==> config.mk <==
export PLATFORM = ihp-sg13g2
export DESIGN_NAME = transformation_sequencer
export DESIGN_NICKNAME = d
export VERILOG_FILES = /design/src/rtl/gcn_trans_pkg.sv /design/src/rtl/transformation_sequencer_counter.sv /design/src/rtl/transformation_sequencer.sv
export SDC_FILE = /design/constraint.sdc
export NUM_CORES = 1
export LEC_CHECK = 0
export ABC_AREA = 1
export BUFFER_PORTS_ARGS = -buffer_cell sg13g2_buf_2
export CORE_ASPECT_RATIO = 1.1
export CORE_MARGIN = 30
export CORE_UTILIZATION = 25
export DETAILED_ROUTE_END_ITERATION = 10
export SYNTH_ARGS = -nofsm -noshare
export SYNTH_HDL_FRONTEND = slang
export SYNTH_SLANG_ARGS = --single-unit
==> constraint.sdc <==
create_clock -name clk -period 1.25 [get_ports clk]
set_input_delay 0.375 -clock clk [delete_from_list [all_inputs] [get_ports clk]]
set_output_delay 0.375 -clock clk [all_outputs]
set_load 0.05 [all_outputs]
==> src/rtl/gcn_trans_pkg.sv <==
// Shared types and constants for the GCN transformation sequencer.
package gcn_trans_pkg;

  typedef enum logic [2:0] {
    IDLE,
    LOAD_W,
    LOAD_F,
    COMPUTE,
    WAIT_DP,
    WRITE_ROW,
    DONE,
    ERROR
  } trans_state_t;

  localparam logic [12:0] FEATURE_BASE_DEFAULT = 13'h200;

  // Width needed to count 0..timeout inclusive.
  function automatic int timeout_width(input int timeout);
    return $clog2(timeout + 1);
  endfunction

endpackage

==> src/rtl/transformation_sequencer_counter.sv <==
// Small clear/increment counter with a terminal-value flag.
module trans_ctrl_counter #(
  parameter int WIDTH = 2,
  parameter int LAST  = 2
) (
  input  logic             clk,
  input  logic             reset,
  input  logic             clear,
  input  logic             inc,
  output logic [WIDTH-1:0] count,
  output logic             is_last
);

  // Count register: reset/clear to zero, otherwise step on inc.
  always_ff @(posedge clk) begin
    if (!reset) begin
      count <= '0;
    end else if (clear) begin
      count <= '0;
    end else if (inc) begin
      count <= count + WIDTH'(1);
    end
  end

  assign is_last = (count == WIDTH'(LAST));

endmodule

==> src/rtl/transformation_sequencer.sv <==
// Control FSM sequencing weight loads, feature-row loads, per-column dot
// products and row writes for the FM x WM transformation.
module transformation_sequencer
  import gcn_trans_pkg::*;
#(
  parameter int FEATURE_ROWS  = 6,
  parameter int WEIGHT_COLS   = 3,
  parameter int ADDRESS_WIDTH = 13,
  parameter logic [ADDRESS_WIDTH-1:0] FEATURE_BASE = ADDRESS_WIDTH'(FEATURE_BASE_DEFAULT),
  parameter int DP_TIMEOUT    = 255,
  parameter int COUNTER_WEIGHT_WIDTH  = $clog2(WEIGHT_COLS),
  parameter int COUNTER_FEATURE_WIDTH = $clog2(FEATURE_ROWS)
) (
  input  logic                             clk,
  input  logic                             reset,
  input  logic                             start,
  output logic [ADDRESS_WIDTH-1:0]         read_address,
  output logic                             enable_read,
  output logic                             weight_load,
  output logic [COUNTER_WEIGHT_WIDTH-1:0]  weight_col_sel,
  output logic                             feature_load,
  output logic                             dp_start,
  input  logic                             dp_valid,
  output logic                             row_write,
  output logic [COUNTER_FEATURE_WIDTH-1:0] read_row,
  output logic                             done_trans,
  output logic                             error
);

  localparam int TO_W = timeout_width(DP_TIMEOUT);

  trans_state_t state, next_state;

  logic [COUNTER_WEIGHT_WIDTH-1:0]  w_cnt, c_cnt;
  logic [COUNTER_FEATURE_WIDTH-1:0] f_cnt;
  logic [TO_W-1:0]                  to_cnt;
  logic w_last, f_last, c_last, to_last;
  logic w_clear, w_inc, f_clear, f_inc, c_clear, c_inc;

  // Counter controls depend on state (and dp_valid for the column step);
  // they only feed registers, never outputs.
  assign w_clear = (state == IDLE);
  assign w_inc   = (state == LOAD_W) && !w_last;
  assign f_clear = (state == IDLE);
  assign f_inc   = (state == WRITE_ROW) && !f_last;
  assign c_clear = (state == LOAD_F);
  assign c_inc   = (state == WAIT_DP) && dp_valid && !c_last;
  assign to_last = (to_cnt == TO_W'(DP_TIMEOUT - 1));

  trans_ctrl_counter #(.WIDTH(COUNTER_WEIGHT_WIDTH), .LAST(WEIGHT_COLS - 1)) u_w_cnt (
    .clk(clk), .reset(reset), .clear(w_clear), .inc(w_inc), .count(w_cnt), .is_last(w_last)
  );

  trans_ctrl_counter #(.WIDTH(COUNTER_FEATURE_WIDTH), .LAST(FEATURE_ROWS - 1)) u_f_cnt (
    .clk(clk), .reset(reset), .clear(f_clear), .inc(f_inc), .count(f_cnt), .is_last(f_last)
  );

  trans_ctrl_counter #(.WIDTH(COUNTER_WEIGHT_WIDTH), .LAST(WEIGHT_COLS - 1)) u_c_cnt (
    .clk(clk), .reset(reset), .clear(c_clear), .inc(c_inc), .count(c_cnt), .is_last(c_last)
  );

  // Dot-product timeout counter: restarts with every dp_start.
  always_ff @(posedge clk) begin
    if (!reset) begin
      to_cnt <= '0;
    end else if (state == COMPUTE) begin
      to_cnt <= '0;
    end else if ((state == WAIT_DP) && !dp_valid) begin
      to_cnt <= to_cnt + TO_W'(1);
    end
  end

  // State register.
  always_ff @(posedge clk) begin
    if (!reset) begin
      state <= IDLE;
    end else begin
      state <= next_state;
    end
  end

  // Next-state and output decode; outputs use only state and counters.
  always_comb begin
    next_state     = state;
    read_address   = '0;
    enable_read    = 1'b0;
    weight_load    = 1'b0;
    weight_col_sel = '0;
    feature_load   = 1'b0;
    dp_start       = 1'b0;
    row_write      = 1'b0;
    read_row       = '0;
    done_trans     = 1'b0;
    error          = 1'b0;
    case (state)
      IDLE: begin
        if (start) next_state = LOAD_W;
      end
      LOAD_W: begin
        enable_read    = 1'b1;
        read_address   = ADDRESS_WIDTH'(w_cnt);
        weight_load    = 1'b1;
        weight_col_sel = w_cnt;
        if (w_last) next_state = LOAD_F;
      end
      LOAD_F: begin
        enable_read  = 1'b1;
        read_address = FEATURE_BASE + ADDRESS_WIDTH'(f_cnt);
        feature_load = 1'b1;
        read_row     = f_cnt;
        next_state   = COMPUTE;
      end
      COMPUTE: begin
        dp_start       = 1'b1;
        weight_col_sel = c_cnt;
        next_state     = WAIT_DP;
      end
      WAIT_DP: begin
        weight_col_sel = c_cnt;
        if (dp_valid) begin
          next_state = c_last ? WRITE_ROW : COMPUTE;
        end else if (to_last) begin
          next_state = ERROR;
        end
      end
      WRITE_ROW: begin
        row_write  = 1'b1;
        read_row   = f_cnt;
        next_state = f_last ? DONE : LOAD_F;
      end
      DONE: begin
        done_trans = 1'b1;
        if (!start) next_state = IDLE;
      end
      ERROR: begin
        error = 1'b1;
      end
    endcase
  end

endmodule

==> results.toml, run 1 <==
[setup_path]
required_ns = 0.88
worstSetupStartpointType = "flip-flop"
timing.rr.start = "state[1]$_SDFFE_PN0P_"
rr_worst_depth = 12
crit_path_cell_trace = "nor2_2, inv_2, nor2_2, inv_2, o21ai_1, buf_4"
rr_endpoint = "state[2]$_SDFFE_PN0P_"
slowest_delay_ns = 0.21
slowest_stage = "dfrbpq_2"
path_max_fanout = 6
critical_path_class = "reg -> out"
cp-end-kind = "output pin"
critPathTopFamily = "buffers and inverters"
r2r_setup_slack_ns = 0.12
arrival_ns = 0.96
path_buf_inv = 3

[placement]
dp_hpwl_mm = 3.49
place_inst = 209
numPortBuffers = 19
dp_slack_ns = 0.0891
gp_congestion = 0.514

[route]
route.vias.total = 1102
drt_iter0_drc = 20
ant_nets = 0
drcViolationCount = 0
drtPass1Iterations = 4
viasPerCell = 4.67
wl_mm = 4.51
post_drt_wl_per_cell_um = 19.1

[yosys]
synthCells = 170
ys_seq_area_frac = 0.421
synth_cell_types = 21
yosys_warnings = 1
syn_area_per_cell_um2 = 12.3
synth_area_um2 = 2090
synth-seq-cells = 18

[floorplanning]
tapCellCount = 0
core_area_um2 = 8210
initial_core_util = 0.255
fp.dieH_um = 156
die_x_um = 147
pin_count = 29
num_rows = 25
design.die.area_um2 = 23000

[flow_run]
cap_viol_max_count = 0

[sta]
rsz0062_at_grt = "true"
slew_violations = 0
setup_viol = 9
fin_ws_ns = -0.0857
drv_fanout = 0
min_period_ns = 1.34
clock_skew_ns = 0.00293
max_freq_mhz = 749
slew-limit-headroom = 0.900
finalHoldViolations = 0
tightestPinTransition_ns = 0.251
finalCritPeriodShare = 1.07

[cts]
clock_path_buffers = 2
hold_buffers = 0
root_buffer = "buf_4"
cts_buffers = 5
clock_sinks = 18
path_clk_slew_ns = 0.04
clock_latency_ns = 0.19
cts_tree = "done"
htreeDepth = 2

[global_route]
grt_max_degree = 8
grt_pass1_wl_mm = 6.95
grt_pass1_vias = 1111
antenna_found_initial = 0
grt.total_usage = 0.0278
grt_overflow = 0

[cells_and_area]
final_cell_mix = "nor2_1 (24), buf_1 (23), inv_1 (20), nand2_1 (19), tiehi (18)"
syn2layout_area_growth_pct = 38.4
final_common_cell = "nor2_1"
final_nets = 240
drive_gt1_frac = 0.280
insertedDiodeCount = 0
fin_cells = 236

[power_and_ir_drop]
leakage_uw = 0.340
peakVddDrop_v = 0.00706
power_density_nw_per_um2 = 788

[run_status]
status = "finished with violations"
violations = "setup timing"

[worst_hold_path]
hold_start = "u_w_cnt.count[0]$_SDFFE_PP0P_"
hold_class = "reg -> reg"
whs_endpoint = "u_w_cnt.count[0]$_SDFFE_PP0P_"
hold_path_depth = 2
where the power goes:
part	internal [µW]	switching [µW]
combinational	440	627
clock	152	133
sequential	879	53.0
cells in the mapped netlist, drive strengths merged:
| cell type | number | area [µm²] |
|---|---|---|
| a21oi | 5 | 50.8 |
| and2 | 1 | 9.07 |
| buf | 10 | 72.6 |
| dfrbpq | 18 | 882 |
| inv | 29 | 163 |
| nand2 | 28 | 225 |
| nand3 | 8 | 72.6 |
| nor2 | 35 | 269 |
| nor2b | 8 | 79.8 |
| nor3 | 18 | 171 |
| nor4 | 1 | 10.9 |
| o21ai | 5 | 45.4 |
| tiehi | 1 | 7.26 |
| tielo | 1 | 7.26 |
| xnor2 | 2 | 29.0 |
repair_timing:
item	CTS	global route
gates cloned	0	0
setup endpoints to repair	10	16
gates resized for setup	28	15
setup buffers	14	8
pin swaps	6	6
worst max path at each step:
stage | start | to | slack, ns | cells past startpoint
floorplan | state[2]$_SDFFE_PN0P_ | read_address[0] | -0.17 | 5
global placement | state[2]$_SDFFE_PN0P_ | read_address[1] | 0.09 | 6
detailed placement | state[2]$_SDFFE_PN0P_ | read_address[1] | 0.09 | 6
CTS | state[2]$_SDFFE_PN0P_ | read_address[1] | -0.07 | 6
global route | state[2]$_SDFFE_PN0P_ | read_address[1] | -0.18 | 6
finish | state[2]$_SDFFE_PN0P_ | read_address[1] | -0.09 | 6
area by class of cell:
| class | instances | area (µm²) |
|---|---|---|
| fill | 574 | 5310 |
| inverter | 29 | 178 |
| timing repair buffer | 44 | 544 |
| multi-input combinational | 111 | 1010 |
| sequential | 18 | 887 |
| tie | 27 | 196 |
| clock inverter | 2 | 10.9 |
| clock buffer | 5 | 72.6 |
cell families (layout without fill, tap and decap cells):
group,Yosys count,in the layout,share of synthesized area
AND/OR/NAND/NOR,99,99,0.399
buffers and inverters,39,80,0.113
flip-flops,18,18,0.421
AO/OA/AOI/OAI,10,10,0.0459
other,2,27,0.00693
XOR/XNOR,2,2,0.0139
worst min-delay path, stage by stage, from the launching register on:
cell,delay [ns]
dfrbpq_1,0.18
a21oi_1,0.04
nor3_1,0.03
registers in the layout, indices dropped and copies added (netlist names):
name,cells
state,3
u_w_cnt.count,2
u_f_cnt.count,3
to_cnt,8
u_c_cnt.count,2
metal layers:
layer   GRT usage  routed length (µm)  up-vias
Metal1          -                   -      639
Metal4          0                  57        0
Metal2     0.0726                2770      449
Metal5          0                   0        -
Metal3     0.0423                1680       14
metrics by stage:
| stage | area, µm² | utilization | TNS, ns | total power (µW) | hold WS, ns |
|---|---|---|---|---|---|
| 3_5_place_dp | 2430 | 0.296 | 0 | 1740 | 0.287 |
| 6_report | 2900 | 0.353 | -0.551 | 2280 | 0.292 |
| 2_1_floorplan | 2300 | - | -1.10 | 1550 | 0.264 |
| 5_1_grt | 2900 | 0.353 | -1.60 | 2430 | 0.317 |
| 3_3_place_gp | 2430 | 0.296 | 0 | 1740 | 0.280 |
| 4_1_cts | 2770 | 0.338 | -0.514 | 2160 | 0.297 |
(Power assumes the default switching activity.)
==> run 2: changes to the inputs <==
==> constraint.sdc (replaced) <==
create_clock -name clk -period 1.7 [get_ports clk]
set_input_delay 0.51 -clock clk [delete_from_list [all_inputs] [get_ports clk]]
set_output_delay 0.51 -clock clk [all_outputs]
set_load 0.05 [all_outputs]
==> results.toml, run 2 (synthesis results as in run 1) <==
[cts]
clock_latency_ns = 0.19
cts_tree = "done"
path_clk_slew_ns = 0.04
clock_sinks = 18
root_buffer = "buf_4"
hold_buffers = 0
clock_path_buffers = 2
cts_buffers = 5
htreeDepth = 2

[setup_path]
critical_path_class = "reg -> out"
path_max_fanout = 5
required_ns = 1.19
critPathMostFrequentCell = "inv_2"
worstSetupStartpointType = "flip-flop"
slowest_stage = "dfrbpq_1"
slowest_delay_ns = 0.24
cp-end-kind = "output pin"
crit_path_cell_trace = "inv_2, nor3_2, inv_1, nor2_1, inv_2, o21ai_1, buf_4"
arrival_ns = 1.09
rr_worst_depth = 8

[route]
post_drt_wl_per_cell_um = 19.2
drt_iter0_drc = 39
drcViolationCount = 0
wl_mm = 4.16
route.vias.total = 1057
ant_nets = 0
viasPerCell = 4.89
drtPass1Iterations = 4

[cells_and_area]
reg_top3 = "to_cnt x8, state x3, u_f_cnt.count x3"
drive_gt1_frac = 0.204
final_nets = 220
largest_reg_flops = 8
seqCellArea_um2 = 882
syn2layout_area_growth_pct = 19.8
insertedDiodeCount = 0
final_common_cell = "nor2_1"
final_cell_mix = "nor2_1 (30), inv_1 (26), nand2_1 (22)"
top_register = "to_cnt"
fill_cells = 585
multi_input_area_um2 = 965

[power_and_ir_drop]
power.total_uw = 1470
leakage_uw = 0.358
power_density_nw_per_um2 = 588
peakVddDrop_v = 0.00160

[worst_hold_path]
hold_path_depth = 2
hold_class = "reg -> reg"

[sta]
setup_viol = 0
slew_violations = 0
min_period_ns = 1.60
max_freq_mhz = 625
tightestPinTransition_ns = 0.274
drv_fanout = 0
finalCritPeriodShare = 0.941
slew-limit-headroom = 0.891
clock_skew_ns = 0.00348
finalHoldViolations = 0
rsz0062_at_grt = "false"
final.setup.tns_ns = 0

[floorplanning]
design.die.area_um2 = 23000
pin_count = 29
fp.dieH_um = 156
num_rows = 25
core_area_um2 = 8210
tapCellCount = 0
die_x_um = 147
initial_core_util = 0.255

[global_route]
grt_pass1_vias = 1044
grt_max_degree = 9
grt_pass1_wl_mm = 6.27
grt_overflow = 0
grt.total_usage = 0.0249
antenna_found_initial = 0

[placement]
numPortBuffers = 19
gp_congestion = 0.520
dp_hpwl_mm = 3.48

[flow_run]
cap_viol_max_count = 0

[run_status]
status = "finished, final reports clean"
[run 2: cell types whose count changed in the layout (fill, tap and decap cells not counted), moves of 4 or more]
cell    before  now
inv_1       20   26
buf_8       11    0
buf_4       10    6
inv_2       11    5
nor2_2      11    5
nor2_1      24   30
buf_2        5   18
buf_1       23    5
[run 2: report_power, final]
part           total, µW  internal, µW  switching (µW)
Sequential           684           640            44.1
Clock                209           111            96.8
Combinational        581           182             399
[run 2: critical path, delay by kind of cell (launching register included)]
kind | cells | cell delay (ns)
AOI/OAI and AO/OA | 1 | 0.06
DFF | 1 | 0.24
buffers and inverters | 4 | 0.34
and+or+nand+nor | 2 | 0.27
[run 2: layout make-up]
type,count,share of cell area
clock inverters,2,0.00434
clock buffers,5,0.0289
inverters,29,0.0666
tie cells,27,0.0781
flip-flops and latches,18,0.352
repair buffers,24,0.0854
multi-input cells,111,0.385
[run 2: stage by stage]
step / cell area (µm²) / utilization / hold slack (ns) / cells / setup WS [ns]
after floorplan: 2280 / - / 0.264 / 195 / 0.0507
after global placement: 2380 / 0.290 / 0.284 / 204 / 0.250
after detailed placement: 2380 / 0.290 / 0.289 / 204 / 0.259
after CTS: 2460 / 0.300 / 0.302 / 211 / 0.0455
after global routing: 2510 / 0.305 / 0.324 / 216 / 0.000453
final: 2510 / 0.305 / 0.302 / 216 / 0.101
[run 2: repair_timing]
action / in CTS / in global routing
setup buffers: 0 / 5
endpoints found under the setup margin: 0 / 2
resized for setup: 0 / 3
[run 2: path summary, 6_finish.rpt]
check	to	from	slack [ns]
worst max-delay path	weight_col_sel[0]	state[0]$_SDFFE_PN0P_	0.10
worst max register to register	to_cnt[7]$_SDFFE_PP0P_	state[1]$_SDFFE_PN0P_	0.64
worst min-delay path	u_w_cnt.count[0]$_SDFFE_PP0P_	u_w_cnt.count[0]$_SDFFE_PP0P_	0.30
worst min register to register	u_w_cnt.count[0]$_SDFFE_PP0P_	u_w_cnt.count[0]$_SDFFE_PP0P_	0.30
[run 2: layer usage]
| layer | track usage | wire length (µm) | share of wire |
|---|---|---|---|
| Metal2 | 0.0625 | 2350 | 0.57 |
| Metal5 | 0 | 0 | 0 |
| Metal4 | 0 | 58 | 0.014 |
| Metal3 | 0.0398 | 1750 | 0.42 |
==> run 3: changes to the inputs <==
--- a/config.mk
+++ b/config.mk
@@ -11,6 +11,7 @@
 export CORE_MARGIN = 30
 export CORE_UTILIZATION = 25
 export DETAILED_ROUTE_END_ITERATION = 10
+export RECOVER_POWER = 100
 export SYNTH_ARGS = -nofsm -noshare
 export SYNTH_HDL_FRONTEND = slang
 export SYNTH_SLANG_ARGS = --single-unit
==> results.toml, run 3 (synthesis results as in run 1) <==
[sta]
finalHoldViolations = 0
fin_ws_ns = 0.0967
final.setup.tns_ns = 0
clock_skew_ns = 0.00351
slew_violations = 0
slew-limit-headroom = 0.892
drv_fanout = 0
tightestPinTransition_ns = 0.271
min_period_ns = 1.60
finalCritPeriodShare = 0.943
max_freq_mhz = 624
rsz0062_at_grt = "false"
setup_viol = 0
timing.hold.ws_ns = 0.299

[cells_and_area]
final_nets = 220
top_register = "to_cnt"
largest_reg_flops = 8
insertedDiodeCount = 0
final_util = 0.300
final_common_cell = "nor2_1"
final_cell_mix = "nor2_1 (32), inv_1 (26), nand2_1 (25), dfrbpq_1 (18), tiehi (18)"
fill_cells = 593
reg_top3 = "to_cnt x8, state x3, u_f_cnt.count x3"
syn2layout_area_growth_pct = 17.8
drive_gt1_frac = 0.139

[cts]
cts_buffers = 5
clock_path_buffers = 2
root_buffer = "buf_4"
hold_buffers = 0
clock_sinks = 18
clock_latency_ns = 0.19
htreeDepth = 2
path_clk_slew_ns = 0.04
cts_tree = "done"

[floorplanning]
design.die.area_um2 = 23000
initial_core_util = 0.255
num_rows = 25
tapCellCount = 0
fp.dieH_um = 156
core_area_um2 = 8210
die_x_um = 147
pin_count = 29

[placement]
dp_slack_ns = 0.259
dp_hpwl_mm = 3.48
gp_congestion = 0.520
numPortBuffers = 19

[power_and_ir_drop]
power_density_nw_per_um2 = 586
netSwitchingFraction = 0.368
pwr-share-clk = 0.145
comb_power_share = 0.383
p_int_uw = 914
leakage_uw = 0.358
seqPwrFrac = 0.472
power.total_uw = 1450
peakVddDrop_v = 0.00172
switching_power_uw = 532

[setup_path]
path_max_fanout = 5
worstSetupStartpointType = "flip-flop"
required_ns = 1.19
arrival_ns = 1.09
cp-end-kind = "output pin"
critical_path_class = "reg -> out"

[route]
viasPerCell = 4.81
post_drt_wl_per_cell_um = 19.3
wl_mm = 4.17
drt_iter0_drc = 35
drcViolationCount = 0
route.vias.total = 1038
drtPass1Iterations = 4
ant_nets = 0

[global_route]
grt_max_degree = 9
grt_pass1_wl_mm = 6.27
grt.total_usage = 0.0249
grt_overflow = 0
antenna_found_initial = 0
grt_pass1_vias = 1044

[flow_run]
cap_viol_max_count = 0

[run_status]
status = "finished, final reports clean"

[worst_hold_path]
hold_class = "reg -> reg"
run 3: cell type report:
cell class / count / area [µm²] / area share
Timing Repair Buffer: 24 / 194 / 0.0787
Sequential cell: 18 / 882 / 0.358
Multi-Input combinational cell: 111 / 943 / 0.383
Tie cell: 27 / 196 / 0.0795
Clock inverter: 2 / 10.9 / 0.00442
Clock buffer: 5 / 72.6 / 0.0294
Inverter: 29 / 167 / 0.0677
run 3: what timing repair did:
item | CTS | global route
setup buffers | 0 | 5
hold endpoints to repair | 0 | 0
setup endpoints to repair | 0 | 2
gates resized for setup | 0 | 3
run 3: metrics by stage:
stage / instance area [µm²] / instances
after floorplan: 2280 / 195
after global placement: 2380 / 204
after detailed placement: 2380 / 204
after CTS: 2460 / 211
after global routing: 2470 / 216
final: 2470 / 216
run 3: routing by layer:
| metal | share of wire | vias to the layer above | wire length, µm | global-route usage |
|---|---|---|---|---|
| Metal4 | 0.0050 | 0 | 21 | 0 |
| Metal3 | 0.41 | 6 | 1730 | 0.0398 |
| Metal2 | 0.58 | 440 | 2420 | 0.0625 |
| Metal5 | 0 | - | 0 | 0 |
| Metal1 | - | 592 | - | - |
run 3: path summary, 6_finish.rpt:
kind,startpoint,end,slack (ns),cells past startpoint
setup / recovery,state[0]$_SDFFE_PN0P_,weight_col_sel[0],0.1,7
hold / removal,u_w_cnt.count[0]$_SDFFE_PP0P_,u_w_cnt.count[0]$_SDFFE_PP0P_,0.30,2
setup reg to reg,state[1]$_SDFFE_PN0P_,to_cnt[7]$_SDFFE_PP0P_,0.44,8
hold reg to reg,u_w_cnt.count[0]$_SDFFE_PP0P_,u_w_cnt.count[0]$_SDFFE_PP0P_,0.30,2
run 3: worst max-delay path: stages, from the launching register on:
cell	delay, ns
dfrbpq_1	0.24
inv_2	0.06
nor3_2	0.13
inv_1	0.05
nor2_1	0.13
inv_2	0.07
o21ai_1	0.05
buf_2	0.17
run 3: power groups by stage:
stage / sequential (µW) / combinational [µW] / clock, µW
3_3_place_gp: 686 / 561 / 0
4_1_cts: 682 / 565 / 218
2_1_floorplan: 681 / 441 / 0
6_report: 683 / 554 / 209
3_5_place_dp: 689 / 563 / 0
5_1_grt: 687 / 616 / 238
